[src/rtl/fetch_pc_unit.sv]
// Fetch PC unit: owns the PC, issues word fetches, queues two results.
// Optional FETCH_MISALIGN_TRAP_EN: misaligned redirect traps and halts.
module fetch_pc_unit #(
    parameter logic [31:0] RESET_PC = 32'h0000_0000
) (
    input  logic        clock,
    input  logic        reset_n,
    input  logic        pcsel,
    input  logic [31:0] alu_target,
    output logic        imem_req_valid,
    input  logic        imem_req_ready,
    output logic [31:0] imem_addr,
    input  logic        imem_rsp_valid,
    input  logic [31:0] imem_rsp_data,
    output logic        if_valid,
    input  logic        if_ready,
    output logic [31:0] if_pc,
    output logic [31:0] if_instr,
    output logic        misalign
);

    logic [31:0] pc_q, pc_d;
    logic [31:0] req_pc_q, req_pc_d;
    logic        out_q, out_d;
    logic        kill_q, kill_d;
    logic [1:0]  count_q, count_d;
    logic [31:0] q0_pc_q, q0_pc_d;
    logic [31:0] q0_ins_q, q0_ins_d;
    logic [31:0] q1_pc_q, q1_pc_d;
    logic [31:0] q1_ins_q, q1_ins_d;
    logic        halt;
    logic [31:0] tgt;
    logic        accept;
    logic        push;
    logic        pop;

`ifdef FETCH_MISALIGN_TRAP_EN
    logic misalign_q, misalign_d;

    assign halt     = misalign_q;
    assign tgt      = alu_target;
    assign misalign = misalign_q;

    // Each redirect re-evaluates the sticky misalign trap
    always_comb begin
        misalign_d = misalign_q;
        if (pcsel) begin
            misalign_d = |alu_target[1:0];
        end
    end

    // Misalign trap register
    always_ff @(posedge clock or negedge reset_n) begin
        if (!reset_n) begin
            misalign_q <= 1'b0;
        end else begin
            misalign_q <= misalign_d;
        end
    end
`else
    assign halt     = 1'b0;
    assign tgt      = alu_target & 32'hFFFF_FFFC;
    assign misalign = 1'b0;
`endif

    // Only one fetch in flight, and only when the queue has a free slot
    assign imem_req_valid = reset_n && !out_q
                         && (count_q != 2'd2) && !halt;
    assign imem_addr      = pc_q;
    assign if_valid       = (count_q != 2'd0);
    assign if_pc          = q0_pc_q;
    assign if_instr       = q0_ins_q;

    assign accept = imem_req_valid && imem_req_ready;
    assign push   = imem_rsp_valid && !kill_q;
    assign pop    = if_valid && if_ready;

    // Next-state: redirect flushes everything, otherwise fetch/push/pop
    always_comb begin
        pc_d     = pc_q;
        req_pc_d = req_pc_q;
        out_d    = out_q;
        kill_d   = kill_q;
        count_d  = count_q;
        q0_pc_d  = q0_pc_q;
        q0_ins_d = q0_ins_q;
        q1_pc_d  = q1_pc_q;
        q1_ins_d = q1_ins_q;
        if (imem_rsp_valid) begin
            out_d = 1'b0;
        end
        if (accept) begin
            out_d    = 1'b1;
            req_pc_d = pc_q;
        end
        if (pcsel) begin
            pc_d    = tgt;
            count_d = 2'd0;
            kill_d  = out_d;
        end else begin
            if (accept) begin
                pc_d = pc_q + 32'd4;
            end
            if (imem_rsp_valid && kill_q) begin
                kill_d = 1'b0;
            end
            case ({push, pop})
                2'b10: begin
                    if (count_q == 2'd0) begin
                        q0_pc_d  = req_pc_q;
                        q0_ins_d = imem_rsp_data;
                    end else begin
                        q1_pc_d  = req_pc_q;
                        q1_ins_d = imem_rsp_data;
                    end
                    count_d = count_q + 2'd1;
                end
                2'b01: begin
                    q0_pc_d  = q1_pc_q;
                    q0_ins_d = q1_ins_q;
                    count_d  = count_q - 2'd1;
                end
                2'b11: begin
                    if (count_q == 2'd1) begin
                        q0_pc_d  = req_pc_q;
                        q0_ins_d = imem_rsp_data;
                    end else begin
                        q0_pc_d  = q1_pc_q;
                        q0_ins_d = q1_ins_q;
                        q1_pc_d  = req_pc_q;
                        q1_ins_d = imem_rsp_data;
                    end
                end
                default: begin
                end
            endcase
        end
    end

    // State registers
    always_ff @(posedge clock or negedge reset_n) begin
        if (!reset_n) begin
            pc_q     <= RESET_PC;
            req_pc_q <= 32'd0;
            out_q    <= 1'b0;
            kill_q   <= 1'b0;
            count_q  <= 2'd0;
            q0_pc_q  <= 32'd0;
            q0_ins_q <= 32'd0;
            q1_pc_q  <= 32'd0;
            q1_ins_q <= 32'd0;
        end else begin
            pc_q     <= pc_d;
            req_pc_q <= req_pc_d;
            out_q    <= out_d;
            kill_q   <= kill_d;
            count_q  <= count_d;
            q0_pc_q  <= q0_pc_d;
            q0_ins_q <= q0_ins_d;
            q1_pc_q  <= q1_pc_d;
            q1_ins_q <= q1_ins_d;
        end
    end

endmodule

[config.mk]
export PLATFORM = asap7
export DESIGN_NAME = fetch_pc_unit
export DESIGN_NICKNAME = d
export VERILOG_FILES = /design/src/rtl/fetch_pc_unit.sv
export SDC_FILE = /design/constraint.sdc
export NUM_CORES = 1
export LEC_CHECK = 0
export BUFFER_PORTS_ARGS = -buffer_cell BUFx2_ASAP7_75t_R
export CORE_ASPECT_RATIO = 1.1
export CORE_UTILIZATION = 55
export CORNER = TC
export DETAILED_ROUTE_END_ITERATION = 6
export HOLD_SLACK_MARGIN = 2.0
export PLACE_DENSITY = 0.8
export SETUP_SLACK_MARGIN = 50.0
export SYNTH_ARGS = -nofsm -noshare
export SYNTH_HDL_FRONTEND = slang
export SYNTH_SLANG_ARGS = --single-unit
[constraint.sdc]
# times in ps, capacitances in fF
create_clock -name clock -period 440 [get_ports clock]
set_input_delay 22 -clock clock [delete_from_list [all_inputs] [get_ports clock]]
set_output_delay 22 -clock clock [all_outputs]
set_load 1 [all_outputs]
# Word level (Yosys, flattened, before mapping)
# Cells that the tools add are included.
dict set report word_totals {
  inputBits 70
  wordCells 58
  out_inout_bits 99
  regBits 196
}
dict set report classes {
  n_bitwise 1
  eq_ne 8
  n_addsub 3
  mux 20
  n_reduce_logical 17
}
# cell count
set ops {}
lappend ops {{2-to-1 mux 32 bit} 10}
lappend ops {{case mux 32 bit (3 select lines)} 2}
lappend ops {{case mux 32 bit (2 select lines)} 2}
lappend ops {{adder 32 x 3 -> 32 bit (second input constant)} 1}
lappend ops {{!= test 2 bit (second input constant)} 4}
lappend ops {{nonzero test 2 bit} 4}
lappend ops {{logical AND 1 bit} 6}
lappend ops {{nonzero test 3 bit} 2}
lappend ops {{== test 2 x 1 -> 1 bit (second input constant)} 2}
lappend ops {{== test 2 bit (second input constant)} 2}
lappend ops {{2-to-1 mux 1 bit} 4}
lappend ops {{case mux 2 bit (2 select lines)} 1}
lappend ops {{AND reduction 4 bit} 1}
lappend ops {{AND reduction 3 bit} 1}
lappend ops {{adder 2 x 1 -> 2 bit (second input constant)} 1}
lappend ops {{logical NOT 1 bit} 2}
lappend ops {{logical NOT 2 bit} 1}
lappend ops {{2-to-1 mux 2 bit} 1}
lappend ops {{subtractor 2 x 1 -> 2 bit (second input constant)} 1}
lappend ops {{inverter 1 bit} 1}

# Longest topological paths before layout
# Gate-level depths: netlist of the first run.
dict set report depth {
  ltp_word 6
  depth_mapped 8
  ltp_nobuf 5
}

# Worst setup path before layout of the first run
# No wires, ideal clock.
dict set report synth_path {
  path_kind {reg-to-reg}
  start {register pc_q[5], in the netlist imem_addr[5]}
  end {register pc_q[25], in the netlist imem_addr[25]}
  path_stages_with_launch 6
  arrival_time_ps 270.0
  slack_ps 151.1
  path_cell_list {DFFASRHQNx1 OR4x2 OR3x1 OR5x1 NAND2x1 AO22x2}
}
dict set report synth_via {
  elab_chain_cells 3
}
# item line_no
set synth_lines {}
lappend synth_lines {{start, declared} 22} ;# logic [31:0] pc_q, pc_d;
lappend synth_lines {{start signal, assigned} 153} ;# pc_q <= pc_d;
lappend synth_lines {{adder 32 x 3 -> 32 bit} 102} ;# pc_d = pc_q + 32'd4;
lappend synth_lines {{2-to-1 mux 32 bit} 101} ;# if (accept) begin
lappend synth_lines {{2-to-1 mux 32 bit} 96} ;# if (pcsel) begin
# No other way between the ends. The select of a mux whose other input is x is not followed.
# A chain may end at the register's enable or synchronous reset.

# Final worst setup path of the first run
dict set report layout_path {
  start {register count_q[0]}
  end {register q1_ins_q[22]}
}
dict set report layout_via {
  elab_chain_cells 5
}
# item line_no
set layout_lines {}
lappend layout_lines {{start, declared} 26} ;# logic [1:0] count_q, count_d;
lappend layout_lines {{start signal, assigned} 157} ;# count_q <= count_d;
lappend layout_lines {{nonzero test 2 bit} 70} ;# assign if_valid = (count_q != 2'd0);
lappend layout_lines {{logical AND 1 bit} 76} ;# assign pop = if_valid && if_ready;
lappend layout_lines {{== test 2 bit} 107} ;# case ({push, pop})
lappend layout_lines {{!= test 2 bit (no source line) / nonzero test 2 bit (equally long branches)} n/a}
lappend layout_lines {{AND reduction 4 bit (no source line)} n/a}
lappend layout_lines {{end signal, assigned} 161} ;# q1_ins_q <= q1_ins_d;
lappend layout_lines {{end, declared} 30} ;# logic [31:0] q1_ins_q, q1_ins_d;
# Several ways; a longest one is shown, not always the timed one.

==> flow_summary.ini, run 1 <==
[run_status]
status = complete, but fails checks
violations = hold timing, slew limit

[critical_path]
worst-path-max-fanout = 124
worst_setup_path_end_kind = register
worst-endpoint-required_ps = 517
critPathArrivalTime_ps = 438
start_kind = register
worstSetupPathType = reg2reg

[routing]
drt-total-wl_um = 2710
drtIter0Drc = 127
vias = 9939
routed_via_density = 6.41
drc = 0
ant_nets = 0
first_pass_iters = 4
wl_per_cell_um = 1.74

[logic_synthesis]
synth_area_leaders = DFFASRHQNx1 53%, NAND2x1 8.5%, OA211x2 5.4%
synth_top_cell_by_area = DFFASRHQNx1
netlist_instances = 914
yosys_warnings = 1
post_synth.cell_area_avg_um2 = 0.148
syn_area_um2 = 136
synth_top_area_share_pct = 52.6
synth_ff_type = DFFASRHQNx1
synth_seq_cells = 188
synth_cell_types = 32
ys_async_sr_fraction_pct = 100
ys_seq_area_share_pct = 52.6

[power_and_ir_drop]
peakVddDrop_v = 0.00371
total_power_mw = 1.67
leakage_nw = 115
cellPowerDensity_nw_per_um2 = 9570

[run]
drv_cap = 0

[sta]
period_share_pct = 82.1
setup_viol = 0
max_slew_margin_pct = -57.7
fin_skew_ps = 6.04
grt_setup_unrepaired = false
finalMaxSlewViolations = 85
min_period_ps = 361
setup_tns_ps = 0
tightest_slew_ps = 505
hold_ws_ps = -0.424
finalHoldViolCount = 1
max_freq_mhz = 2770

[placed_design]
dpl.hpwl_um = 1740
place.gp.congestion = 0.537
portBuffers = 161

[clocking]
clock_path_buffers = 2
cts.reportedPaths.clkPinSlew_ps = 18
root_buffer = BUFx4
cts_sinks = 188
htreeDepth = 4
insertion_delay_ps = 85
cts-buffers-inserted = 17
cts_tree = built
post-cts-setup-buffers = 0

[global_routing]
grt_max_degree = 126
grt_first_pass_wirelength_um = 4420
grt_pass1_vias = 9204
grt-ovfl-total = 0
grt_usage_pct = 10.7

[floorplan]
dieArea_um2 = 313
core_um2 = 241
die_w_um = 17.0
initial_core_util_pct = 56.1
rows = 60
ios = 169
die_h_um = 18.5

[min_path]
hp-class = in2async

[finish]
multiInputGateArea_um2 = 53.5
areaGrowthSynthToFinish_pct = 28.4
regArea_um2 = 71.3
final_layout_size_suffix_gt1_share_pct = 40.2
fillerInstances = 1195
layout.nets = 1490
n_antenna_cell = 0
-- area by class of cell --
type	count	area share, %
clock buffer	22	2.34
sequential	188	40.9
multi-input combinational	530	30.7
inverter	129	3.24
tap	120	2.01
clock inverter	8	0.427
timing repair buffer	361	15.5
tie	193	4.85
-- critical path: stages, from the launching register on --
cell         delay [ps]
DFFASRHQNx1          86
OR2x2                38
AOI21x1              15
AND2x2               26
BUFx10               43
NOR2x1               33
AO21x1               29
BUFx2                20
-- per-layer routing --
layer | global-route usage [%] | up-vias | wire length (um)
M2 | 24.8 | 5357 | 924
M3 | 21.6 | 689 | 1360
M1 | - | 3801 | -
M6 | 0 | 0 | 0
M4 | 3.24 | 92 | 336
M7 | 0 | - | 0
M5 | 2.93 | 0 | 83
-- report_power, final --
group / internal (mW) / switching [mW]
Sequential: 0.680 / 0.0991
Combinational: 0.285 / 0.223
Clock: 0.197 / 0.182
-- stage by stage --
step	utilization (%)	worst slack (ps)	std cells	area (um2)	hold slack, ps
after floorplan	-	151	1105	144	0.837
after global placement	64.5	106	1335	156	19.0
after detailed placement	64.5	98.1	1335	156	19.2
after CTS	72.1	90.2	1551	174	2.04
after global routing	72.1	78.0	1551	174	2.00
final	72.1	78.8	1551	174	-0.424
-- registers in the layout, summed over array words and instances (netlist names) --
name and flops:
kill_q 1, out_q 1, if_pc 30, req_pc_q 30, q1_ins_q 32, count_q 2, if_instr 32, imem_addr 30
q1_pc_q 30
-- what timing repair did --
item | CTS | global route
endpoints found under the hold margin | 221 | 0
hold buffers | 186 | 0
setup endpoints to repair | 0 | 0
gates resized for setup | 0 | 0
-- cell usage after synthesis, types with 10 or more instances --
library cell,number
OA21x2,66
NOR2x1,34
XNOR2x2,11
AOI21x1,35
BUFx2,53
OA211x2,63
AO21x1,83
DFFASRHQNx1,188
NAND2x1,132
INVx1,129
OR4x1,16
OR3x1,16
AND2x2,25
OAI21x1,10
-- placed cells by master (no fill, tap or decap), drive strengths merged, types with 2 or more instances in the layout --
cell	synthesis	final
BUF	65	383
DFFASRHQN	188	188
TIEHI	1	188
INV	129	137
NAND2	132	132
AO21	84	84
OA21	66	66
OA211	63	63
AOI21	35	35
NOR2	34	34
AND2	25	25
OR4	17	17
OR3	16	16
XNOR2	13	13
OAI21	10	10
OR2	8	8
OR5	8	8
AO22	6	6
TIELO	1	5
AO31	4	4
NOR3	2	2
AOI221	2	2
AND3	2	2
-- worst paths after layout --
check | start | to | slack, ps | depth (start not counted)
worst max-delay path | count_q[0] | q1_ins_q[22] | 79 | 7
worst min-delay path | reset_n | q1_pc_q[25] | -0.4 | 5
worst max register to register | count_q[0] | q1_ins_q[22] | 79 | 7
worst min register to register | if_instr[1] | if_instr[1] | 57 | 1
max in group asynchronous | reset_n | q1_pc_q[20] | 263 | 5
min in group clock | alu_target[8] | imem_addr[8] | 6 | 5
-- cells by family after synthesis --
| family | count (synthesis) | synth area share [%] |
|---|---|---|
| compound gates | 272 | 21.6 |
| simple gates | 245 | 16.3 |
| buf+inv | 194 | 7.92 |
| flops | 188 | 52.6 |
| xor+xnor | 13 | 1.56 |
| other cells | 2 | 0.0645 |
No activity file was read; power rests on OpenSTA's default activity.
==> inputs of run 2 (changes only) <==
==> constraint.sdc (replaced) <==
# times in ps, capacitances in fF
create_clock -name clock -period 370 [get_ports clock]
set_input_delay 18.5 -clock clock [delete_from_list [all_inputs] [get_ports clock]]
set_output_delay 18.5 -clock clock [all_outputs]
set_load 1 [all_outputs]
==> run 2 against run 1 <==
- the run now ends clean
- power rose by 18%
- count of clock-buffer cells in the layout down 4
- core utilization increased by 1.5 points
- register-to-register slack got worse by 30 ps
- clock power grew 21%
- critical path depth decreased by 1
- sequential share of layout area down 0.84 points
- wire length grew 3.8%
- final area grew 2.1%
- setup slack worse by 30 ps
- non-clock buffer count grew 35
- largest cell class unchanged
==> flow_summary.ini, run 2 (synthesis gave the netlist of run 1 again) <==
[run_status]
status = completed

[routing]
drt-total-wl_um = 2810
ant_nets = 0
m3_length_um = 1430
m2_length_um = 949
wl_per_cell_um = 1.77
routed_via_density = 6.43
vias = 10200
dr_wl_m4_um = 330
drtIter0Drc = 293
first_pass_iters = 4
drc = 0

[critical_path]
reg2reg_slack_ps = 49
start_kind = register
crit_family = flip-flops
worst-endpoint-required_ps = 447
critPathSlowestCell = DFFASRHQNx1
cp_num_buf_inv = 2
r2r-start = count_q[1]
r2r_cells = 6
worst_setup_path_end_kind = register
crit_chain = BUFx3 > AOI21x1 > AND2x2 > BUFx6f > NOR2x1 > AO21x1
critical-path-max-stage-delay_ps = 79
worstSetupPathType = reg2reg
reg2reg_to = q1_ins_q[12]
critPathArrivalTime_ps = 398
worst-path-max-fanout = 77

[clocking]
insertion_delay_ps = 85
clock_path_buffers = 2
post_cts_resized = 0
cts_tree = built
cts_sinks = 188
htreeDepth = 4
cts-buffers-inserted = 17
cts.reportedPaths.clkPinSlew_ps = 17
root_buffer = BUFx4

[power_and_ir_drop]
cellPowerDensity_nw_per_um2 = 11100
leakage_nw = 120
peakVddDrop_v = 0.00498
total_power_mw = 1.97

[placed_design]
portBuffers = 161
place.gp.congestion = 0.559
dpl.hpwl_um = 1770

[finish]
final_layout_size_suffix_gt1_share_pct = 41.6
fillerInstances = 1174
final_cell_mix = 368 x BUFx2, 188 x DFFASRHQNx1, 188 x TIEHIx1
layout.nets = 1525
final_common_cell = BUFx2
areaGrowthSynthToFinish_pct = 31.1
n_antenna_cell = 0

[sta]
min_period_ps = 321
setup_tns_ps = 0
max_freq_mhz = 3110
setup_viol = 0
max_slew_margin_pct = 26.5
fin_skew_ps = 5.70
finalHoldViolCount = 0
grt_setup_unrepaired = false
tightest_slew_ps = 235
finalMaxSlewViolations = 0
period_share_pct = 86.8

[run]
drv_cap = 0

[global_routing]
grt_first_pass_wirelength_um = 4550
grt-ovfl-total = 0
grt_usage_pct = 10.9
grt_max_degree = 161
grt_pass1_vias = 9480

[min_path]
hp-class = in2reg
hold_start = pcsel
min_to = count_q[1]
hold_depth = 4

[floorplan]
dieArea_um2 = 313
die_w_um = 17.0
ios = 169
rows = 60
initial_core_util_pct = 56.1
core_um2 = 241
die_h_um = 18.5
run 2: cell type report:
type	count	area (um2)	area share [%]
Tie cell	193	8.44	4.75
Inverter	129	5.64	3.17
Clock inverter	13	1.75	0.984
Tap cell	120	3.50	1.97
Timing Repair Buffer	396	30.1	16.9
Clock buffer	18	3.54	1.99
Sequential cell	188	71.3	40.1
Multi-Input combinational cell	530	53.5	30.1
run 2: worst max path at each step:
stage,from,end,slack (ps),cells past startpoint
6_report,count_q[1],q1_ins_q[12],49,6
5_1_grt,imem_addr[10],imem_addr[20],47,6
4_1_cts,imem_addr[2],imem_addr[26],55,5
3_5_place_dp,count_q[1],kill_q,52,6
3_3_place_gp,count_q[1],kill_q,58,6
2_1_floorplan,imem_addr[5],imem_addr[25],81,5
run 2: through the flow:
step | cells | instance area (um2) | hold WS (ps) | util (%) | worst slack, ps
2_1_floorplan | 1105 | 144 | -2.66 | - | 81.1
3_3_place_gp | 1338 | 156 | 41.6 | 64.8 | 57.6
3_5_place_dp | 1338 | 156 | 42.4 | 64.8 | 52.0
4_1_cts | 1575 | 177 | 2.09 | 73.2 | 54.6
5_1_grt | 1587 | 178 | 2.09 | 73.6 | 47.3
6_report | 1587 | 178 | 5.62 | 73.6 | 48.7
run 2: tightest hold or removal path, cell delays in order:
cell and delay, ps:
BUFx2 13, BUFx2 24, AOI21x1 12, OA211x2 35
run 2: layer usage:
metal / up-vias / share of wire [%] / global-route usage, %
M7: - / 0 / 0
M6: 0 / 0 / 0
M5: 0 / 3.6 / 3.16
M4: 97 / 12 / 3.10
M3: 663 / 51 / 22.4
M2: 5576 / 34 / 25.1
M1: 3875 / - / -
run 2: power by group:
group          total [mW]  switching, mW  internal, mW
sequential          0.924          0.117         0.806
combinational       0.587          0.263         0.324
clock               0.458          0.239         0.219
run 2: timing repair:
item                                    CTS  global route
cloned                                    0             0
hold buffers                            204             4
setup buffers                             2             8
endpoints found under the setup margin    7            51
pin swaps                                 0             1
hold endpoints to repair                126             4
==> inputs of run 3 (changes only) <==
--- a/config.mk
+++ b/config.mk
@@ -5,13 +5,14 @@
 export SDC_FILE = /design/constraint.sdc
 export NUM_CORES = 1
 export LEC_CHECK = 0
+export ABC_AREA = 1
 export BUFFER_PORTS_ARGS = -buffer_cell BUFx2_ASAP7_75t_R
 export CORE_ASPECT_RATIO = 1.1
 export CORE_UTILIZATION = 55
 export CORNER = TC
 export DETAILED_ROUTE_END_ITERATION = 6
 export HOLD_SLACK_MARGIN = 2.0
-export PLACE_DENSITY = 0.8
+export PLACE_DENSITY = 0.79
 export SETUP_SLACK_MARGIN = 50.0
 export SYNTH_ARGS = -nofsm -noshare
 export SYNTH_HDL_FRONTEND = slang
==> run 3 against run 2 <==
- register-to-register slack better by 8 ps
- core utilization is 3.0 points lower
- power is 35% higher
- global-route usage is 0.55 points lower
- non-clock buffer count is 20 higher
- sequential power is 20% higher
- largest power group unchanged
- via count is 6.4% higher
- maximum frequency is 2.6% higher
- clock skew is 0.34 ps higher
- combinational power is 84% higher
- critical path depth is 2 higher
==> flow_summary.ini, run 3 <==
[routing]
m3_length_um = 1470
ant_nets = 0
routed_via_density = 6.13
first_pass_iters = 4
drt-total-wl_um = 2890
dr_wl_m4_um = 297
dr.max_layer_used = M5
drtIter0Drc = 174
vias = 10900
wl_per_cell_um = 1.63
m2_length_um = 1050
drc = 0

[critical_path]
worst-path-max-fanout = 36
r2r_cells = 8
worstSetupPathType = reg2reg
reg2reg_slack_ps = 57
r2r-start = count_q[1]
start_kind = register
reg2reg_to = q1_ins_q[20]
worst_setup_path_end_kind = register
worst-endpoint-required_ps = 433
critPathArrivalTime_ps = 376

[finish]
n_antenna_cell = 0
layout.nets = 1700
areaGrowthSynthToFinish_pct = 26.5
final_common_cell = BUFx2
fillerInstances = 1322
finalInstanceArea_um2 = 193
final_layout_size_suffix_gt1_share_pct = 34.4
final_cell_mix = 396 x BUFx2, 200 x NAND2x1, 188 x DFFASRHQNx1, 188 x TIEHIx1, 137 x NOR2x1
utilization_pct = 70.6

[floorplan]
ios = 169
die_h_um = 19.5
die_w_um = 17.9
initial_core_util_pct = 55.9
rows = 64
dieArea_um2 = 348
core_um2 = 273

[logic_synthesis]
synth_top_area_share_pct = 46.7
synth_ff_type = DFFASRHQNx1
synthTopCellsByCount = 200 x NAND2x1, 188 x DFFASRHQNx1, 137 x NOR2x1
yosysMostFrequentCell = NAND2x1
synth_cell_types = 27
yosys_warnings = 1
ys_async_sr_fraction_pct = 100
synth_seq_cells = 188
synth_area_leaders = DFFASRHQNx1 47%, NAND2x1 11%, OAI21x1 8.0%
netlist_instances = 1077
ys_seq_area_share_pct = 46.7
post_synth.cell_area_avg_um2 = 0.142
synth_top_cell_by_area = DFFASRHQNx1
syn_area_um2 = 153

[clocking]
cts_tree = built
root_buffer = BUFx4
insertion_delay_ps = 86
clock_path_buffers = 2
cts.reportedPaths.clkPinSlew_ps = 17
cts-buffers-inserted = 17
htreeDepth = 4
cts_sinks = 188

[sta]
min_period_ps = 313
max_slew_margin_pct = 17.4
finalMaxSlewViolations = 0
setup_tns_ps = 0
tightest_slew_ps = 264
fin_skew_ps = 6.04
grt_setup_unrepaired = false
max_freq_mhz = 3190
hold_ws_ps = 7.93
setup_viol = 0
period_share_pct = 84.6
finalHoldViolCount = 0

[min_path]
hold_start = imem_rsp_data[29]
min_to = q1_ins_q[29]
hp-class = in2reg
hold_depth = 6

[global_routing]
grt-ovfl-total = 0
grt_pass1_vias = 10200
grt_max_degree = 101
grt_usage_pct = 10.4
grt_first_pass_wirelength_um = 4820

[placed_design]
place.gp.congestion = 0.539
portBuffers = 161
place_area_um2 = 171
dpl.hpwl_um = 1940

[power_and_ir_drop]
leakage_nw = 130
cellPowerDensity_nw_per_um2 = 13700
peakVddDrop_v = 0.00563

[run_status]
status = completed

[run]
drv_cap = 0
==> run 3: cell types whose count changed after synthesis, sizes merged, moves of 17 or more <==
cell   delta
NOR2    +108
NAND2    +71
OA211    -63
AND2     -17
OAI21    +95
AOI21    +31
AO21     -39
==> run 3: how the worst max path moves through the flow <==
stage | endpoint | from | slack (ps)
after global placement | q1_pc_q[15] | count_q[0] | 68
after global routing | q1_ins_q[28] | count_q[0] | 52
after floorplan | q1_ins_q[10] | count_q[0] | 107
final | q1_ins_q[20] | count_q[1] | 57
after CTS | imem_addr[5] | count_q[1] | 61
after detailed placement | q1_pc_q[10] | count_q[0] | 63
==> run 3: layout make-up <==
cell class                      count  area, um2  share of cell area (%)
Multi-Input combinational cell    677       67.1                    34.8
Inverter                          137       6.07                    3.14
Clock buffer                       23       4.27                    2.21
Tap cell                          128       3.73                    1.93
Tie cell                          193       8.44                    4.37
Timing Repair Buffer              416       31.5                    16.3
Clock inverter                      9      0.714                   0.370
Sequential cell                   188       71.3                    36.9
==> run 3: through the flow <==
step	std cells	power, mW	setup WS, ps
detailed placement	1504	2.15	63.1
finish	1771	2.65	56.8
CTS	1769	2.66	60.7
global placement	1504	2.13	67.5
global route	1771	2.75	52.1
floorplan	1268	1.95	107
==> run 3: kinds of logic (layout without fill, tap and decap cells) <==
group / Yosys count / in the layout / synth area share, %
DFF: 188 / 188 / 46.7
buffers and inverters: 210 / 585 / 9.31
other: 2 / 193 / 0.0573
xor gates and xnor gates: 14 / 14 / 1.47
AOI/OAI and AO/OA: 298 / 298 / 21.2
and+or+nand+nor: 365 / 365 / 21.3
==> run 3: worst max-delay path: stages, from the launching register on <==
cell	delay, ps
DFFASRHQNx1	78
AND2x2	36
INVx2	9
AND3x1	23
OA21x2	39
BUFx10	42
NAND2x1	15
BUFx2	23
OAI21x1	8
==> run 3: report_power, final <==
group          switching [mW]  internal, mW
logic                   0.607         0.474
clock network           0.218         0.244
registers               0.150         0.956
total                   0.975          1.67
==> run 3: what timing repair did <==
action / CTS / global route
setup buffers: 0 / 1
gates resized for setup: 0 / 1
endpoints found under the hold margin: 194 / 1
hold buffers: 233 / 1
setup endpoints to repair: 0 / 26
==> run 3: metal layers <==
metal  track usage [%]  up-vias
M7                   0        -
M6                   0        0
M5                2.45        0
M4                3.16       84
M3                21.1      616
M2                24.1     5911
M1                   -     4254
